**src/rtl/qeciphy_pkg.sv**
```systemverilog
// Shared definitions for the QECi PHY channel encoder/decoder pair.
// Control beat layout: {CTRL_MARKER, code, ~code, 8'h00}.
package qeciphy_pkg;

   localparam logic [7:0] CTRL_MARKER = 8'hBC;

   typedef enum logic [7:0] {
      CODE_IDLE   = 8'h00,
      CODE_RX_RDY = 8'h01,
      CODE_PD_REQ = 8'h02,
      CODE_PD_ACK = 8'h03
   } ctrl_code_t;

   typedef enum logic [1:0] {
      ST_ALIGN = 2'd0,
      ST_LO    = 2'd1,
      ST_HI    = 2'd2
   } dec_state_t;

endpackage

```
**src/rtl/qeciphy_rx_ctrl_decode.sv**
```systemverilog
// Combinational classifier for a 32-bit GT beat: flags a well-formed control
// beat carrying a known code and exposes the raw code byte.
module qeciphy_rx_ctrl_decode
   import qeciphy_pkg::*;
(
   input  logic [31:0] beat,
   output logic        is_valid_ctrl,
   output logic [7:0]  code
);

   logic known;

   always_comb begin
      code  = beat[23:16];
      known = (beat[23:16] <= CODE_PD_ACK);
      is_valid_ctrl = (beat[31:24] == CTRL_MARKER) &&
                      (beat[15:8] == ~beat[23:16]) &&
                      (beat[7:0] == 8'h00) && known;
   end

endmodule

```
**src/rtl/qeciphy_rx_channeldecoder.sv**
```systemverilog
// RX channel decoder: framing lock, two-beat word reassembly and control decode.
// Optional macro QECIPHY_RX_DECODER_STATS_EN adds the o_frame_count output.
//
// state    | meaning
// ST_ALIGN | hunting for LOCK_COUNT consecutive valid control beats
// ST_LO    | locked, expecting low data beat or a control beat
// ST_HI    | locked, low half held, expecting the high data beat
module qeciphy_rx_channeldecoder
   import qeciphy_pkg::*;
#(
   parameter int unsigned LOCK_COUNT = 8,
   parameter int unsigned ERR_THRESH = 4
) (
   input  logic        rx_clk,
   input  logic        rx_rst,
   input  logic [31:0] i_gt_rx_data,
   input  logic        i_gt_rx_ctrl,
   input  logic        i_gt_rx_valid,
   output logic [63:0] o_data,
   output logic        o_valid,
   output logic        o_locked,
   output logic        o_remote_rx_rdy,
   output logic        o_pd_req,
   output logic        o_pd_ack,
`ifdef QECIPHY_RX_DECODER_STATS_EN
   output logic [31:0] o_frame_count,
`endif
   output logic [7:0]  o_err_count
);

   localparam logic [7:0] LOCK_LAST = 8'(LOCK_COUNT - 1);
   localparam logic [3:0] ERR_LAST  = 4'(ERR_THRESH - 1);

   dec_state_t  state, state_nxt;
   logic [7:0]  lock_cnt, lock_cnt_nxt;
   logic [3:0]  err_run, err_run_nxt;
   logic [31:0] low, low_nxt;
   logic [63:0] data_nxt;
   logic [7:0]  err_cnt_nxt;
   logic        valid_nxt, locked_nxt, rdy_nxt, pd_req_nxt, pd_ack_nxt;
   logic        frame_err, decode_en;
   logic        is_valid_ctrl;
   logic [7:0]  code;
`ifdef QECIPHY_RX_DECODER_STATS_EN
   logic [31:0] frame_nxt;
`endif

   qeciphy_rx_ctrl_decode u_ctrl_decode (
      .beat          (i_gt_rx_data),
      .is_valid_ctrl (is_valid_ctrl),
      .code          (code)
   );

   always_comb begin
      state_nxt    = state;
      lock_cnt_nxt = lock_cnt;
      err_run_nxt  = err_run;
      low_nxt      = low;
      data_nxt     = o_data;
      err_cnt_nxt  = o_err_count;
      locked_nxt   = o_locked;
      rdy_nxt      = o_remote_rx_rdy;
      valid_nxt    = 1'b0;
      pd_req_nxt   = 1'b0;
      pd_ack_nxt   = 1'b0;
      frame_err    = 1'b0;
      decode_en    = 1'b0;
`ifdef QECIPHY_RX_DECODER_STATS_EN
      frame_nxt    = o_frame_count;
`endif

      if (i_gt_rx_valid) begin
         case (state)
            ST_ALIGN: begin
               if (i_gt_rx_ctrl && is_valid_ctrl) begin
                  if (lock_cnt == LOCK_LAST) begin
                     state_nxt    = ST_LO;
                     locked_nxt   = 1'b1;
                     lock_cnt_nxt = 8'd0;
                  end else begin
                     lock_cnt_nxt = lock_cnt + 8'd1;
                  end
               end else begin
                  lock_cnt_nxt = 8'd0;
               end
            end
            ST_LO: begin
               if (!i_gt_rx_ctrl) begin
                  low_nxt     = i_gt_rx_data;
                  state_nxt   = ST_HI;
                  err_run_nxt = 4'd0;
               end else if (is_valid_ctrl) begin
                  decode_en   = 1'b1;
                  err_run_nxt = 4'd0;
               end else begin
                  frame_err = 1'b1;
               end
            end
            ST_HI: begin
               state_nxt = ST_LO;
               if (!i_gt_rx_ctrl) begin
                  data_nxt    = {i_gt_rx_data, low};
                  valid_nxt   = 1'b1;
                  err_run_nxt = 4'd0;
`ifdef QECIPHY_RX_DECODER_STATS_EN
                  frame_nxt   = o_frame_count + 32'd1;
`endif
               end else begin
                  // Truncated word: drop the low half but still honour the control beat.
                  frame_err = 1'b1;
                  decode_en = is_valid_ctrl;
               end
            end
            default: state_nxt = ST_ALIGN;
         endcase
      end

      if (decode_en) begin
         case (code)
            CODE_RX_RDY: rdy_nxt    = 1'b1;
            CODE_PD_REQ: pd_req_nxt = 1'b1;
            CODE_PD_ACK: pd_ack_nxt = 1'b1;
            default: ;
         endcase
      end

      if (frame_err) begin
         if (o_err_count != 8'hFF) err_cnt_nxt = o_err_count + 8'd1;
         err_run_nxt = err_run + 4'd1;
         if (err_run == ERR_LAST) begin
            state_nxt    = ST_ALIGN;
            locked_nxt   = 1'b0;
            rdy_nxt      = 1'b0;
            lock_cnt_nxt = 8'd0;
            err_run_nxt  = 4'd0;
`ifdef QECIPHY_RX_DECODER_STATS_EN
            frame_nxt    = 32'd0;
`endif
         end
      end
   end

   always_ff @(posedge rx_clk) begin
      if (rx_rst) begin
         state           <= ST_ALIGN;
         lock_cnt        <= 8'd0;
         err_run         <= 4'd0;
         low             <= 32'd0;
         o_data          <= 64'd0;
         o_valid         <= 1'b0;
         o_locked        <= 1'b0;
         o_remote_rx_rdy <= 1'b0;
         o_pd_req        <= 1'b0;
         o_pd_ack        <= 1'b0;
         o_err_count     <= 8'd0;
`ifdef QECIPHY_RX_DECODER_STATS_EN
         o_frame_count   <= 32'd0;
`endif
      end else begin
         state           <= state_nxt;
         lock_cnt        <= lock_cnt_nxt;
         err_run         <= err_run_nxt;
         low             <= low_nxt;
         o_data          <= data_nxt;
         o_valid         <= valid_nxt;
         o_locked        <= locked_nxt;
         o_remote_rx_rdy <= rdy_nxt;
         o_pd_req        <= pd_req_nxt;
         o_pd_ack        <= pd_ack_nxt;
         o_err_count     <= err_cnt_nxt;
`ifdef QECIPHY_RX_DECODER_STATS_EN
         o_frame_count   <= frame_nxt;
`endif
      end
   end

endmodule

```
**config.mk**
```make
export PLATFORM = ihp-sg13g2
export DESIGN_NAME = qeciphy_rx_channeldecoder
export DESIGN_NICKNAME = d
export VERILOG_FILES = /design/src/rtl/qeciphy_pkg.sv /design/src/rtl/qeciphy_rx_ctrl_decode.sv /design/src/rtl/qeciphy_rx_channeldecoder.sv
export SDC_FILE = /design/constraint.sdc
export NUM_CORES = 1
export LEC_CHECK = 0
export BUFFER_PORTS_ARGS = -buffer_cell sg13g2_buf_2
export CORE_MARGIN = 25
export CORE_UTILIZATION = 35
export CTS_BUF_LIST = sg13g2_buf_4 sg13g2_buf_8
export CTS_CLUSTER_SIZE = 4
export DETAILED_ROUTE_END_ITERATION = 8
export GPL_TIMING_DRIVEN = 0
export PLACE_DENSITY_LB_ADDON = 0.05
export SETUP_SLACK_MARGIN = 0.2
export SYNTH_ARGS = -nofsm -noshare
export SYNTH_HDL_FRONTEND = slang
export SYNTH_SLANG_ARGS = --single-unit
```
**constraint.sdc**
```tcl
create_clock -name rx_clk -period 3.61 [get_ports rx_clk]
set_clock_uncertainty 0.05 [all_clocks]
set_input_delay 0.361 -clock rx_clk [delete_from_list [all_inputs] [get_ports rx_clk]]
set_output_delay 0.361 -clock rx_clk [all_outputs]
set_load 0.02 [all_outputs]
```
**ihp-sg13g2_excerpts/config.mk**
```make
# Some lines of ihp-sg13g2/config.mk
# The design's config.mk overrides what is set with ?=.
export DONT_USE_CELLS += \
sg13g2_lgcp_1 \
sg13g2_sighold \
sg13g2_slgcp_1 \
sg13g2_dfrbp_2
export IO_PLACER_V ?= Metal2
export IO_PLACER_H ?= Metal3
export CORE_MARGIN ?= 17.5
export PLACE_DENSITY ?= 0.65
export MIN_ROUTING_LAYER    ?= Metal2
export MAX_ROUTING_LAYER    ?= Metal5
```
**ihp-sg13g2_excerpts/tech.lef**
```lef
# Some lines of ihp-sg13g2/lef/sg13g2_tech.lef
LAYER Metal1
  TYPE ROUTING ;
  DIRECTION HORIZONTAL ;
  PITCH 0.42 ;
  WIDTH 0.16 ;
END Metal1
LAYER Metal2
  TYPE ROUTING ;
  DIRECTION VERTICAL ;
  PITCH 0.48 ;
  WIDTH 0.20 ;
END Metal2
LAYER Metal3
  TYPE ROUTING ;
  DIRECTION HORIZONTAL ;
  PITCH 0.42 ;
  WIDTH 0.20 ;
END Metal3
LAYER Metal4
  TYPE ROUTING ;
  DIRECTION VERTICAL ;
  PITCH 0.48 ;
  WIDTH 0.20 ;
END Metal4
LAYER Metal5
  TYPE ROUTING ;
  DIRECTION HORIZONTAL ;
  PITCH 0.42 ;
  WIDTH 0.20 ;
END Metal5
# Some lines of ihp-sg13g2/lef/sg13g2_stdcell.lef
SITE CoreSite
  CLASS CORE ;
  SIZE 0.48 BY 3.78 ;
END CoreSite
```
**ihp-sg13g2_excerpts/setRC.tcl**
```tcl
# Some lines of ihp-sg13g2/setRC.tcl
# Resistance in kohm and capacitance in pF, per um of wire. Final timing uses extracted values instead.
set_layer_rc -layer Metal2 -resistance 2.53519E-03 -capacitance 1.69121E-04
set_layer_rc -layer Metal3 -resistance 1.54329E-03 -capacitance 1.82832E-04
set_layer_rc -layer Metal4 -resistance 6.31424E-04 -capacitance 1.66454E-04
set_layer_rc -layer Metal5 -resistance 6.84051E-04 -capacitance 8.57431E-05
set_wire_rc -signal -resistance 2.07259E-03 -capacitance 1.73072E-04
set_wire_rc -clock -resistance 2.48603E-03 -capacitance 1.44812E-04
```
**ihp-sg13g2_excerpts/cells.lib**
```liberty
/* Excerpt of the cell library that the flow read, with its values unchanged. It holds, for a
   selection of cell families, the type with the most total area after synthesis of run 1. Some
   cells of the worst setup path after synthesis of run 1 are included. Some of that path's arcs
   have their delay table, with only the index points near the path's slews and loads. Of an arc's
   conditions, only those that set its delay on the path are kept. Everything else is left out. */
/* ihp-sg13g2/lib/sg13g2_stdcell_typ_1p20V_25C.lib */
library (sg13g2_stdcell_typ_1p20V_25C) {
  delay_model : table_lookup;
  capacitive_load_unit (1,pf);
  leakage_power_unit : "1pW";
  time_unit : "1ns";
  voltage_unit : "1V";
  input_threshold_pct_fall : 50;
  input_threshold_pct_rise : 50;
  nom_temperature : 25;
  nom_voltage : 1.2;
  output_threshold_pct_fall : 50;
  output_threshold_pct_rise : 50;
  slew_lower_threshold_pct_fall : 20;
  slew_lower_threshold_pct_rise : 20;
  slew_upper_threshold_pct_fall : 80;
  slew_upper_threshold_pct_rise : 80;
  operating_conditions (sg13g2_stdcell_typ_1p20V_25C) {
    process : 1;
    temperature : 25;
    voltage : 1.2;
  }
  lu_table_template (TIMING_DELAY_7x7ds1) {
    variable_1 : input_net_transition;
    variable_2 : total_output_net_capacitance;
  }
  cell (sg13g2_a21o_1) {
    area : 12.7008;
    pin (X) {
      direction : "output";
      function : "((A1*A2)+B1)";
      max_capacitance : 0.3;
      timing () {
        related_pin : "A1";
        timing_sense : positive_unate;
        timing_type : combinational;
        when : "!B1";
        cell_fall (TIMING_DELAY_7x7ds1) {
          index_1 ("0.0966, 0.174");
          index_2 ("0.001, 0.0234");
          values ( \
            "0.121914, 0.18623", \
            "0.142003, 0.208081" \
          );
        }
      }
    }
    pin (A1) {
      direction : "input";
      capacitance : 0.00271758;
      rise_capacitance : 0.00270998;
      fall_capacitance : 0.00272519;
    }
    pin (A2) {
      direction : "input";
      capacitance : 0.00280734;
      rise_capacitance : 0.00285139;
      fall_capacitance : 0.00276328;
    }
    pin (B1) {
      direction : "input";
      capacitance : 0.00263163;
      rise_capacitance : 0.00269596;
      fall_capacitance : 0.00256731;
    }
  }
  cell (sg13g2_a21oi_1) {
    area : 9.072;
    cell_leakage_power : 114.477;
    pin (Y) {
      direction : "output";
      function : "!((A1*A2)+B1)";
      max_capacitance : 0.3;
    }
    pin (A1) {
      direction : "input";
      capacitance : 0.00301392;
      rise_capacitance : 0.00298592;
      fall_capacitance : 0.00304192;
    }
    pin (A2) {
      direction : "input";
      capacitance : 0.00304949;
      rise_capacitance : 0.00309582;
      fall_capacitance : 0.00300316;
    }
    pin (B1) {
      direction : "input";
      capacitance : 0.00287829;
      rise_capacitance : 0.0029488;
      fall_capacitance : 0.00280779;
    }
  }
  cell (sg13g2_and2_1) {
    area : 9.072;
    pin (X) {
      direction : "output";
      function : "(A*B)";
      max_capacitance : 0.3;
      timing () {
        related_pin : "B";
        timing_sense : positive_unate;
        timing_type : combinational;
        cell_rise (TIMING_DELAY_7x7ds1) {
          index_1 ("0.0186, 0.0966");
          index_2 ("0.001, 0.0234");
          values ( \
            "0.0708644, 0.139707", \
            "0.101782, 0.171414" \
          );
        }
      }
    }
    pin (A) {
      direction : "input";
      capacitance : 0.00254256;
      rise_capacitance : 0.00254437;
      fall_capacitance : 0.00254074;
    }
    pin (B) {
      direction : "input";
      capacitance : 0.00253612;
      rise_capacitance : 0.0025895;
      fall_capacitance : 0.00248274;
    }
  }
  cell (sg13g2_buf_1) {
    area : 7.2576;
    cell_leakage_power : 110.317;
    pin (X) {
      direction : "output";
      function : "A";
      max_capacitance : 0.3;
    }
    pin (A) {
      direction : "input";
      capacitance : 0.00226339;
      rise_capacitance : 0.00229273;
      fall_capacitance : 0.00223405;
    }
  }
  cell (sg13g2_buf_8) {
    area : 23.5872;
    pin (X) {
      direction : "output";
      function : "A";
      max_capacitance : 2.4;
      timing () {
        related_pin : "A";
        timing_sense : positive_unate;
        timing_type : combinational;
        cell_fall (TIMING_DELAY_7x7ds1) {
          index_1 ("0.0186, 0.0966, 0.174");
          index_2 ("0.001, 0.1872");
          values ( \
            "0.0630408, 0.128584", \
            "0.100198, 0.166951", \
            "0.124937, 0.193854" \
          );
        }
      }
    }
    pin (A) {
      direction : "input";
      capacitance : 0.00856578;
      rise_capacitance : 0.00870885;
      fall_capacitance : 0.00842272;
    }
  }
  cell (sg13g2_dfrbpq_1) {
    area : 48.9888;
    cell_leakage_power : 510.516;
    pin (Q) {
      direction : "output";
      function : "IQ";
      max_capacitance : 0.3;
    }
    pin (CLK) {
      direction : "input";
      capacitance : 0.00276968;
      rise_capacitance : 0.00296935;
      fall_capacitance : 0.00253673;
    }
    pin (D) {
      direction : "input";
      capacitance : 0.00141962;
      rise_capacitance : 0.00140953;
      fall_capacitance : 0.00142972;
    }
    pin (RESET_B) {
      direction : "input";
      capacitance : 0.00508666;
      rise_capacitance : 0.00509659;
      fall_capacitance : 0.00507838;
    }
    ff (IQ,IQN) {
      clear : "RESET_B'";
      clocked_on : "CLK";
      next_state : "D";
    }
  }
  cell (sg13g2_nand2_1) {
    area : 7.2576;
    cell_leakage_power : 81.2456;
    pin (Y) {
      direction : "output";
      function : "!(A*B)";
      max_capacitance : 0.3;
    }
    pin (A) {
      direction : "input";
      capacitance : 0.00288593;
      rise_capacitance : 0.00292764;
      fall_capacitance : 0.00284422;
    }
    pin (B) {
      direction : "input";
      capacitance : 0.00297812;
      rise_capacitance : 0.00309603;
      fall_capacitance : 0.0028602;
    }
  }
  cell (sg13g2_nand4_1) {
    area : 10.8864;
    pin (Y) {
      direction : "output";
      function : "!(A*B*C*D)";
      max_capacitance : 0.3;
      timing () {
        related_pin : "D";
        timing_sense : negative_unate;
        timing_type : combinational;
        cell_fall (TIMING_DELAY_7x7ds1) {
          index_1 ("0.0186, 0.0966");
          index_2 ("0.001, 0.0234");
          values ( \
            "0.0829563, 0.26089", \
            "0.108794, 0.289985" \
          );
        }
      }
    }
    pin (A) {
      direction : "input";
      capacitance : 0.00287103;
      rise_capacitance : 0.00290247;
      fall_capacitance : 0.00283958;
    }
    pin (B) {
      direction : "input";
      capacitance : 0.00301034;
      rise_capacitance : 0.00310698;
      fall_capacitance : 0.00291369;
    }
    pin (C) {
      direction : "input";
      capacitance : 0.00302907;
      rise_capacitance : 0.00313842;
      fall_capacitance : 0.00291972;
    }
    pin (D) {
      direction : "input";
      capacitance : 0.00299934;
      rise_capacitance : 0.00312127;
      fall_capacitance : 0.00287742;
    }
  }
  cell (sg13g2_nor4_2) {
    area : 21.7728;
    pin (Y) {
      direction : "output";
      function : "!(A+B+C+D)";
      max_capacitance : 0.6;
      timing () {
        related_pin : "B";
        timing_sense : negative_unate;
        timing_type : combinational;
        cell_rise (TIMING_DELAY_7x7ds1) {
          index_1 ("0.0966, 0.174, 0.3294");
          index_2 ("0.001, 0.0468, 0.078");
          values ( \
            "0.131772, 0.407908, 0.592791", \
            "0.148284, 0.429142, 0.614416", \
            "0.171035, 0.469407, 0.655678" \
          );
        }
      }
    }
    pin (A) {
      direction : "input";
      capacitance : 0.00575888;
      rise_capacitance : 0.00569235;
      fall_capacitance : 0.0058254;
    }
    pin (B) {
      direction : "input";
      capacitance : 0.00571716;
      rise_capacitance : 0.00569981;
      fall_capacitance : 0.0057345;
    }
    pin (C) {
      direction : "input";
      capacitance : 0.00567206;
      rise_capacitance : 0.00570015;
      fall_capacitance : 0.00564397;
    }
    pin (D) {
      direction : "input";
      capacitance : 0.00553397;
      rise_capacitance : 0.00571868;
      fall_capacitance : 0.00534926;
    }
  }
}
```
# Cells and area after synthesis of run 1, for the excerpt's cell types
# synth_cell_usage
lib_cell	count	total_area_um2
dfrbpq_1	123	6025.6
nand2_1	202	1466.0
a21oi_1	113	1025.1
buf_1	38	275.8
a21o_1	9	114.3
and2_1	11	99.8
nor4_2	3	65.3
nand4_1	5	54.4
buf_8	1	23.6
other types (23)	110	1068.4
total	615	10218.4

# Slew, load and delay along the worst setup path after synthesis of run 1
# No wires, ideal clock.
# synth_launch
path_kind	input to register
input_arrival_ns	0.3610
# synth_path_arcs
lib_cell	pins	edges	in_slew_ns	fanout	load_cap_pF	cell_delay_ns	out_arrival_ns
and2_1	B -> X	rise -> rise	0.0000	1	0.0031	0.0700	0.4310
nand4_1	D -> Y	rise -> fall	0.0265	2	0.0088	0.1472	0.5782
nor4_2	B -> Y	fall -> rise	0.1336	3	0.0123	0.2085	0.7867
a21oi_2	A2 -> Y	rise -> fall	0.1732	7	0.0200	0.1365	0.9232
a21o_1	A1 -> X	fall -> fall	0.1020	2	0.0115	0.1534	1.0766
buf_8	A -> X	fall -> fall	0.0521	10	0.0354	0.0912	1.1678
nor3_2	A -> Y	fall -> rise	0.0298	1	0.0014	0.0752	1.2431
# synth_capture
arrival_time_ns	1.2431
t_required_ns	3.4333
slack_ns	2.1903

==> results of run 1 <==
==> cells in the mapped netlist, drive strengths merged (3+ instances only) <==
| cell type | count | area share [%] |
|---|---|---|
| nor2b | 7 | 0.69 |
| nand2b | 3 | 0.27 |
| buf | 44 | 3.5 |
| o21ai | 5 | 0.44 |
| nand3 | 15 | 1.3 |
| and2 | 11 | 0.98 |
| inv | 15 | 0.80 |
| nand2 | 203 | 14 |
| nor4 | 6 | 0.96 |
| a21oi | 114 | 10 |
| nor2 | 17 | 1.2 |
| a22oi | 8 | 0.85 |
| and4 | 4 | 0.57 |
| dfrbpq | 123 | 59 |
| xor2 | 9 | 1.3 |
| nand4 | 5 | 0.53 |
| nor3 | 10 | 1.0 |
| a21o | 9 | 1.1 |
==> worst min-delay path by stage <==
stage	startpoint	to	slack, ps
5_1_grt	i_gt_rx_data[18]	o_data[50]	180
6_report	i_gt_rx_data[4]	o_data[36]	200
2_1_floorplan	low[0]	o_data[0]	220
3_3_place_gp	o_remote_rx_rdy	o_remote_rx_rdy	230
4_1_cts	i_gt_rx_data[4]	o_data[36]	180
3_5_place_dp	low[19]	o_data[19]	240
==> flip-flops by register name, indices dropped and copies added, names as in the netlist <==
signal and cells:
o_valid 1, o_locked 1, o_remote_rx_rdy 1, o_pd_ack 1, state 2, err_run 4, o_data 64, lock_cnt 8
low 32, o_err_count 8, o_pd_req 1
==> final cells by class <==
| cell class | count | area, um^2 | area share (%) |
|---|---|---|---|
| buffer | 44 | 361.1 | 2.665 |
| clock buffer | 49 | 1156 | 8.532 |
| clock inverter | 5 | 27.22 | 0.2009 |
| inverter | 15 | 81.65 | 0.6027 |
| multi-input combinational | 432 | 3743 | 27.63 |
| sequential | 123 | 6026 | 44.48 |
| tie | 123 | 892.7 | 6.590 |
| timing repair buffer | 146 | 1259 | 9.295 |
==> worst max-delay path: cells and delay by family <==
family,cells,cell delay (ps)
AOI/OAI and AO/OA,2,390
buffers and inverters,3,330
and+or+nand+nor,4,750
==> metrics by stage <==
| stage | cell area [um^2] | power (mW) | hold slack (ps) |
|---|---|---|---|
| after global routing | 13550 | 3.477 | 180.8 |
| after global placement | 12100 | 1.931 | 228.7 |
| after floorplan | 11100 | 1.896 | 223.3 |
| after detailed placement | 12360 | 1.936 | 237.5 |
| final | 13550 | 3.383 | 199.3 |
| after CTS | 13550 | 3.401 | 179.1 |
==> kinds of logic (layout without fill, tap and decap cells) <==
kind of cell    Yosys count  count (layout)  share of synthesized area [%]
compound gates          137             137                          12.73
xor+xnor                 10              10                          1.420
buf+inv                  59             259                          4.333
flops                   123             123                          58.97
other cells               1             123                        0.07102
simple gates            285             285                          22.48
==> metal layers <==
metal   vias up  part of all wire (%)  track usage, %
Metal1     2662                     -               -
Metal2     2194                    54           17.75
Metal3       90                    44           10.97
Metal4        0                   2.7               0
Metal5        -                     0               0
==> power groups by stage <==
stage               clock network (mW)  registers [mW]  logic, mW
floorplan                            0            1.86     0.0348
global placement                     0            1.86     0.0691
detailed placement                   0            1.86     0.0742
CTS                               1.48            1.85     0.0743
global route                      1.55            1.85     0.0856
finish                            1.46            1.85     0.0752
==> out/metrics.csv, run 1 <==
metric,value,unit
Setup TNS Final,0,ps
Critical Path AT,1840,ps
RSZ-0062 raised after global routing,no,
clock share of power,43.2,%
worst hold stages,3,
All-Layer GR Usage,6.999,%
Port Buffer Count,110,
path depth of the worst reg2reg path,8,
Routed WL per cell,26.72,um
die area,0.04878,mm^2
drt pass-1 iters,4,
global-route wire length before repair,37710,um
Worst path max stage delay,280,ps
DR iter-0 viols,205,
crit-path cells,buf_2 > nor2b_1 > nand4_1 > nor4_2 > a21oi_2 > a21o_1 > buf_8 > buf_1 > nor3_2,
DRC,0,
sequential share of the synthesized area,58.97,%
gr ovfl total,0,
TritonCTS buffer count,49,
Initial Utilization,36.06,%
cells after synthesis,615,
post-DP HPWL,20440,um
RD Place Congestion,0.5353,
pin count of the biggest net entering global routing,17,
YS warnings,1,
worst IR drop on VDD,1606,uV
f_max,0.5820,GHz
Comb power frac,2.2,%
pre-CTS setup slack,1579,ps
"Clk pin slew, worst setup/hold paths",20,ps
Die Ht,220.9,um
Reg2Reg Launch Point,state[1],
PwrDens,249.7,mW/mm^2
Clock Path Buffers,3,
syn_area_per_cell,16.62,um^2
failing checks,max-fanout violations,
Worst setup EP type,flip-flop,
Psw,0.5198,mW
worst hold path class,in2reg,
Worst R2R Setup Slack,1970,ps
initial antenna violation count,0,
kind of critical path,in2reg,
final setup violation count,0,
Internal,2.862,mW
Seq pwr share,54.6,%
Core Area,0.02834,mm^2
post-layout util,47.80,%
Final #Nets,970,
"Slowest-stage cell, CP",nand4_1,
FP Rows,44,
Tmin final,1718,ps
Die X,220.9,um
Metal2 Wirelength,13450,um
ant diodes,0,
Post-CTS Setup Bufs,0,
worst endpoint required time,3730,ps
most frequent cells in the layout,"202 x nand2_1, 123 x dfrbpq_1, 123 x tiehi",
Crit. Startpoint,i_gt_rx_data[31],
PnR worst setup slack,1892,ps
Final Hold Vio Count,0,
max-fanout violation count,1,
Final period util,47.60,%
post-route antenna net violation count,0,
max cap viols,0,
IO Pins,113,
Max H-tree Level,5,
vias in the first global route,5238,
Worst-Skew Late Latency,300,ps
area delta synth->final,32.56,%
FILL cells,1754,
status,finished with violations,
post-synth cell types,32,
crit path capture,lock_cnt[7],
DR WL Metal3,10910,um
CTS tree,built,
clk sinks,123,
CP startpoint kind,primary input,
placed insts,883,
n_taps,0,
"Slew Viols, Final",0,
RR Endpoint,o_data[8],
Tightest Pin Transition,406.0,ps
Crit Path Max Fanout,8,
cts hold-fix bufs,0,
Metal4 WL,680,um
Leak,974.0,nW
Netlist Area Pre-Place,0.01022,mm^2
"commonest non-fill, non-tap cell in the layout",nand2_1,
number of synthesized register bits,123,
Via-to-Cell Ratio,5.279,
Net Sw Frac,15.37,%
CTS resizes,0,
main flop type after synthesis,dfrbpq_1,
Worst slew margin,83.81,%
Post-Layout Cell Count,937,
DR vias,4946,
Routed WL,25040,um
layout cell share with drive strength beyond 1,18.57,%
Root Buffer,buf_8,
Power figures use the tool's default switching activity.
==> run 2, diff against run 1 <==
--- a/config.mk
+++ b/config.mk
@@ -5,6 +5,7 @@
 export SDC_FILE = /design/constraint.sdc
 export NUM_CORES = 1
 export LEC_CHECK = 0
+export ABC_AREA = 1
 export BUFFER_PORTS_ARGS = -buffer_cell sg13g2_buf_2
 export CORE_MARGIN = 25
 export CORE_UTILIZATION = 35
==> constraint.sdc (replaced) <==
create_clock -name rx_clk -period 1.6 [get_ports rx_clk]
set_clock_uncertainty 0.05 [all_clocks]
set_input_delay 0.16 -clock rx_clk [delete_from_list [all_inputs] [get_ports rx_clk]]
set_output_delay 0.16 -clock rx_clk [all_outputs]
set_load 0.02 [all_outputs]
==> run 2 against run 1 <==
The flow still finishes with violations (max-fanout violations); sequential share of layout area shrank 1.0 points; count of clock-buffer cells in the layout unchanged; wire length fell by 0.58%; critical path depth is the same; combinational power rose to 4.0 times the previous value; total power increased by 130%; worst hold slack worse by 180 ps; flip-flop and latch count unchanged; area after synthesis up 2.5%; final area rose by 2.3%; die area increased by 1.9%; largest cell class unchanged.
==> out/metrics.csv, run 2 <==
metric,value,unit,change
DR vias,5076,,+2.6%
Worst-Skew Late Latency,310,ps,about the same
sequential share of the synthesized area,57.54,%,-1.4 points
synth top area cells,"dfrbpq_1 58%, a21oi_1 9.4%, o21ai_1 9.3%, inv_1 6.2%, nor2_1 3.3%",,
Die Ht,223.0,um,+0.96%
worst hold path class,in2reg,,
final setup violation count,0,,unchanged
area share of the largest cell type after synthesis,57.54,%,-1.4 points
RD Place Congestion,0.4881,,-8.8%
global-route wire length before repair,37160,um,-1.5%
DRC,0,,unchanged
DR iter-0 viols,225,,+9.8%
post-route cell area,0.01386,mm^2,+2.3%
vias in the first global route,5348,,+2.1%
"commonest non-fill, non-tap cell in the layout",inv_1,,
Die X,223.0,um,+0.96%
kind of critical path,reg2reg,,
PnR worst setup slack,278.5,ps,-1613 ps
pre-CTS setup slack,-85.86,ps,-1665 ps
most frequent cells in the layout,"124 x inv_1, 123 x dfrbpq_1, 123 x tiehi",,
Critical Path AT,1460,ps,-380 ps
IO Pins,113,,unchanged
cells after synthesis,664,,+8.0%
Final Hold Slack,20.34,ps,-179.0 ps
"Clk pin slew, worst setup/hold paths",20,ps,about the same
Routed WL per cell,25.27,um,-5.4%
synth cell count leaders,"123 x dfrbpq_1, 119 x inv_1, 108 x a21oi_1, 107 x o21ai_1, 47 x nor2_1",,
syn_area_per_cell,15.77,um^2,-5.1%
worst IR drop on VDD,4784,uV,+200%
post-synth cell types,29,,-9.4%
post-route antenna net violation count,0,,unchanged
Final Hold Vio Count,0,,unchanged
Core Area,0.02931,mm^2,+3.4%
CP startpoint kind,flip-flop,,
Final #Nets,1018,,+4.9%
drt pass-1 iters,4,,unchanged
status,finished with violations,,
number of flip-flops in the largest register,64,,unchanged
pin count of the biggest net entering global routing,17,,unchanged
gr ovfl total,0,,unchanged
main flop type after synthesis,dfrbpq_1,,
"Slew Viols, Final",0,,unchanged
YS warnings,1,,unchanged
CTS tree,built,,
Tightest Pin Transition,274.6,ps,-131.4 ps
cell taking the most area after synthesis,dfrbpq_1,,
Via-to-Cell Ratio,5.153,,-2.4%
TritonCTS buffer count,49,,unchanged
f_max,0.7567,GHz,
max-fanout violation count,1,,unchanged
Crit Path Max Fanout,8,,unchanged
clk sinks,123,,unchanged
Clock Path Buffers,3,,unchanged
ant diodes,0,,unchanged
Leak,1025,nW,+5.3%
FILL cells,1822,,+3.9%
Tmin final,1322,ps,
Port Buffer Count,107,,-2.7%
layout cell share with drive strength beyond 1,19.39,%,+0.82 points
most common cell in the netlist,dfrbpq_1,,
failing checks,max-fanout violations,,
Root Buffer,buf_8,,
Netlist Area Pre-Place,0.01047,mm^2,+2.5%
Worst slew margin,89.05,%,+5.2 points
initial antenna violation count,0,,unchanged
Routed WL,24890,um,-0.58%
Worst setup EP type,flip-flop,,
number of synthesized register bits,123,,unchanged
area delta synth->final,32.35,%,
PwrDens,565.6,mW/mm^2,+130%
Final period util,82.59,%,
post-DP HPWL,19920,um,-2.5%
top flop regs,"o_data (64), low (32)",,
max cap viols,0,,unchanged
largest reg by FF count,o_data,,
Placed Area,0.01257,mm^2,+1.7%
Initial Utilization,35.73,%,-0.33 points
n_taps,0,,unchanged
worst endpoint required time,1730,ps,-2000 ps
All-Layer GR Usage,6.798,%,-0.20 points
die area,0.04972,mm^2,+1.9%
RSZ-0062 raised after global routing,yes,,
Max H-tree Level,5,,unchanged
FP Rows,45,,+2.3%
==> run 2: cell count changes after synthesis, sizes merged, moves of 7 or more <==
cell,previous run,this run
a22oi,8,1
o21ai,5,107
and2,11,3
a21o,9,0
nor2,17,52
inv,15,121
nand2,203,45
==> run 2: repair_timing <==
item | 4_1_cts | 5_1_grt
setup endpoints to repair | 44 | 66
setup buffers | 0 | 2
hold buffers | 0 | 3
resized for setup | 5 | 10
pin swaps | 2 | 4
hold endpoints to repair | 0 | 2
==> run 2: final cells by class <==
| class | instances | area [um^2] | share of cell area (%) |
|---|---|---|---|
| Inverter | 121 | 665.9 | 4.804 |
| Tie cell | 123 | 892.7 | 6.441 |
| Clock buffer | 49 | 1156 | 8.339 |
| Multi-Input combinational cell | 378 | 3397 | 24.51 |
| Timing Repair Buffer | 145 | 1312 | 9.465 |
| Clock inverter | 5 | 27.22 | 0.1964 |
| Buffer | 41 | 384.7 | 2.775 |
| Sequential cell | 123 | 6026 | 43.47 |
==> run 2: worst paths after layout <==
check,cells after the start,slack [ps],to,startpoint
max,9,280,o_data[41],state[1]
min,3,20,o_pd_ack,i_gt_rx_ctrl
max reg2reg,9,280,o_data[41],state[1]
min reg2reg,2,230,o_data[4],o_data[4]
==> run 2: cell families (layout without fill, tap and decap cells) <==
logic type | after synthesis | in the layout | share of synthesized area [%]
AO/OA/AOI/OAI | 216 | 216 | 18.73
XOR/XNOR | 12 | 12 | 1.663
buffers and inverters | 162 | 361 | 10.03
flip-flops | 123 | 123 | 57.54
other | 1 | 123 | 0.06930
AND/OR/NAND/NOR | 150 | 150 | 11.97
==> run 2: per-stage QoR <==
step / TNS [ps] / cells / power (mW) / utilization (%)
finish: 0 / 985 / 7.840 / 47.29
global route: 0 / 985 / 8.106 / 47.29
detailed placement: -425.7 / 926 / 4.561 / 42.88
CTS: 0 / 980 / 7.892 / 46.97
global placement: 0 / 893 / 4.548 / 42.06
floorplan: 0 / 786 / 4.435 / -
==> run 2: power by group <==
group,internal [mW],total [mW],switching [mW]
registers,4.22,4.24,0.0145
clock network,2.24,3.30,1.06
logic,0.101,0.302,0.201
==> run 2: critical path, stage by stage, from the launching register on <==
cell and delay [ps]:
dfrbpq_1 210, inv_1 50, nor2_1 120, nand2_2 90, buf_1 110, buf_4 120
buf_1 100, buf_2 140, o21ai_1 150, a21oi_1 50
==> run 2: per-layer routing <==
metal	track usage [%]	up-vias	wire length (um)
Metal3	10.75	64	10820
Metal4	0.05368	2	455
Metal1	-	2753	-
Metal5	0	-	19
Metal2	17.06	2257	13600
==> run 3, diff against run 2 <==
--- a/config.mk
+++ b/config.mk
@@ -5,7 +5,7 @@
 export SDC_FILE = /design/constraint.sdc
 export NUM_CORES = 1
 export LEC_CHECK = 0
-export ABC_AREA = 1
+export ABC_AREA = 0
 export BUFFER_PORTS_ARGS = -buffer_cell sg13g2_buf_2
 export CORE_MARGIN = 25
 export CORE_UTILIZATION = 35
==> constraint.sdc (replaced) <==
create_clock -name rx_clk -period 1.2 [get_ports rx_clk]
set_clock_uncertainty 0.05 [all_clocks]
set_input_delay 0.12 -clock rx_clk [delete_from_list [all_inputs] [get_ports rx_clk]]
set_output_delay 0.12 -clock rx_clk [all_outputs]
set_load 0.02 [all_outputs]
==> run 3 against run 2 <==
The flow finishes with violations (max-fanout violations, negative setup slack); sequential power increased by 31%; final area rose by 23%; wire length rose by 12%; via count rose by 4.7%; count of clock-buffer cells in the layout unchanged; sequential share of layout area shrank 8.0 points.
==> out/metrics.csv, run 3 (synthesized netlist as in run 1, its figures left out) <==
metric,value,unit,change
global-route wire length before repair,42060,um,+13%
drt pass-1 iters,4,,unchanged
Max H-tree Level,5,,unchanged
Seq pwr share,53.9,%,about the same
post-DP HPWL,20620,um,+3.5%
n_taps,0,,unchanged
gr ovfl total,0,,unchanged
ant diodes,0,,unchanged
pin count of the biggest net entering global routing,17,,unchanged
routing usage on Metal4,0.04540,%,-0.0083 points
Port Buffer Count,110,,+2.8%
RD Place Congestion,0.5282,,+8.2%
DR vias,5317,,+4.7%
Worst slew margin,88.09,%,-0.96 points
"Slew Viols, Final",0,,unchanged
Internal,8.685,mW,+32%
cell mode on critical path,buf_1,,
Tmin final,1381,ps,+59.39 ps
crit-path cells,buf_8 > nor2b_2 > buf_1 > buf_1 > buf_1 > buf_1 > buf_1 > buf_1 > buf_1 > buf_1 > buf_1 > buf_1 > buf_1 > a22oi_1 > a21oi_2,,
Crit Path Max Fanout,4,,-4
number of flip-flops in the largest register,64,,unchanged
failing checks,"max-fanout violations, negative setup slack",,
Reg2Reg Launch Point,state[0],,
f_max,0.7242,GHz,-4.3%
Comb power frac,3.2,%,-0.6 points
Final #Nets,1052,,+3.3%
All-Layer GR Usage,7.762,%,+0.96 points
Final period util,115.1,%,+32 points
pre-CTS setup slack,-630.9,ps,-545.0 ps
RR Endpoint,state[0],,
Worst Min Path Start,i_gt_rx_valid,,
Core Area,0.02834,mm^2,-3.3%
initial antenna violation count,0,,unchanged
GR peak layer,Metal2,,
worst IR drop on VDD,10760,uV,+120%
Bufs and invs on worst path,12,,+7
Routed WL per cell,27.28,um,+7.9%
Leak,850.3,nW,-17%
status,finished with violations,,
Routed WL,27850,um,+12%
layout cell share with drive strength beyond 1,44.07,%,+25 points
PnR worst setup slack,-180.9,ps,-459.4 ps
IO Pins,113,,unchanged
Worst-Skew Late Latency,300,ps,about the same
most frequent cells in the layout,"123 x tiehi, 121 x buf_2, 121 x dfrbpq_1",,
RSZ-0062 raised after global routing,yes,,
Clock Path Buffers,3,,unchanged
Tightest Pin Transition,298.6,ps,+23.98 ps
path depth of the worst reg2reg path,15,,+6
Setup TNS Final,-4327,ps,-4327 ps
TritonCTS buffer count,49,,unchanged
post-route antenna net violation count,0,,unchanged
"Clk pin slew, worst setup/hold paths",30,ps,about the same
area delta synth->final,66.46,%,
final setup violation count,81,,+81
Top delay family on crit path,buffers and inverters,,
Final Hold Vio Count,0,,unchanged
max cap viols,0,,unchanged
Critical Path AT,1510,ps,+50 ps
clock share of power,42.9,%,+0.8 points
Die X,220.9,um,-0.95%
CP startpoint kind,flip-flop,,
FP Rows,44,,-2.2%
Root Buffer,buf_8,,
Initial Utilization,36.06,%,+0.33 points
DR iter-0 viols,204,,-9.3%
PwrDens,606.3,mW/mm^2,+7.2%
die area,0.04878,mm^2,-1.9%
CTS tree,built,,
DRC,0,,unchanged
Psw,1.626,mW,+28%
max-fanout violation count,1,,unchanged
Net Sw Frac,15.77,%,-0.47 points
Via-to-Cell Ratio,5.208,,+1.1%
Worst Hold Path EP,state[1],,
Die Ht,220.9,um,-0.95%
worst hold stages,3,,unchanged
worst endpoint required time,1330,ps,-400 ps
top flop regs,"o_data (64), low (32)",,
Worst R2R Setup Slack,-180,ps,-460 ps
largest reg by FF count,o_data,,
worst hold path class,in2reg,,
vias in the first global route,5715,,+6.9%
Metal2 Use GR,19.87,%,+2.8 points
Metal3 Usage GRT,11.98,%,+1.2 points
clk sinks,123,,unchanged
"Slowest-stage cell, CP",dfrbpq_1,,
Worst setup EP type,flip-flop,,
kind of critical path,reg2reg,,
Worst path max stage delay,180,ps,-30 ps
"commonest non-fill, non-tap cell in the layout",tiehi,,
run 3: power groups by stage:
stage | logic (mW) | registers (mW) | clock network, mW
after floorplan | 0.106 | 5.60 | 0
after global placement | 0.210 | 5.60 | 0
after detailed placement | 0.225 | 5.60 | 0
after CTS | 0.319 | 5.56 | 4.47
after global routing | 0.368 | 5.55 | 4.68
final | 0.334 | 5.56 | 4.42
run 3: worst reg2reg max path: cells and delay by family (launching register included):
family / cells / stage delay [ps]
compound gates: 2 / 130
buf+inv: 12 / 830
flops: 1 / 180
simple gates: 1 / 70
run 3: area by class of cell:
cell class / count / area (um^2)
Sequential cell: 123 / 6029
Fill cell: 1492 / 11330
Tie cell: 123 / 892.7
Timing Repair Buffer: 228 / 3293
Clock buffer: 49 / 1156
Buffer: 44 / 909.0
Multi-Input combinational cell: 432 / 4609
Clock inverter: 7 / 38.10
Inverter: 15 / 83.46
run 3: through the flow:
step	total power, mW	std cells	hold slack [ps]	utilization [%]	cell area, um^2
after global routing	10.60	1021	61.50	60.02	17010
final	10.31	1021	60.94	60.02	17010
after global placement	5.810	847	231.9	43.20	12240
after detailed placement	5.825	883	234.8	44.12	12500
after floorplan	5.706	737	161.3	-	11250
after CTS	10.35	1014	38.56	58.11	16470
run 3: layer usage:
| layer | wire length (um) | share of wire (%) | vias to the layer above |
|---|---|---|---|
| Metal2 | 15630 | 56 | 2417 |
| Metal5 | 0 | 0 | - |
| Metal1 | - | - | 2837 |
| Metal3 | 11750 | 42 | 63 |
| Metal4 | 466 | 1.7 | 0 |
run 3: repair_timing:
action / in CTS / in global routing
resized for setup: 270 / 77
endpoints found under the hold margin: 64 / 0
pin swaps: 58 / 32
endpoints found under the setup margin: 122 / 120
hold buffers: 34 / 0
setup buffers: 41 / 7
run 3: worst max path at each step:
stage | startpoint | endpoint | slack, ps | cells past startpoint
final | state[0] | state[0] | -180 | 15
after global routing | state[0] | state[0] | -270 | 15
after CTS | state[0] | o_err_count[4] | -130 | 10
after detailed placement | i_gt_rx_data[31] | lock_cnt[7] | -630 | 9
after global placement | i_gt_rx_data[31] | lock_cnt[7] | -400 | 8
after floorplan | state[0] | o_err_count[2] | -10 | 9
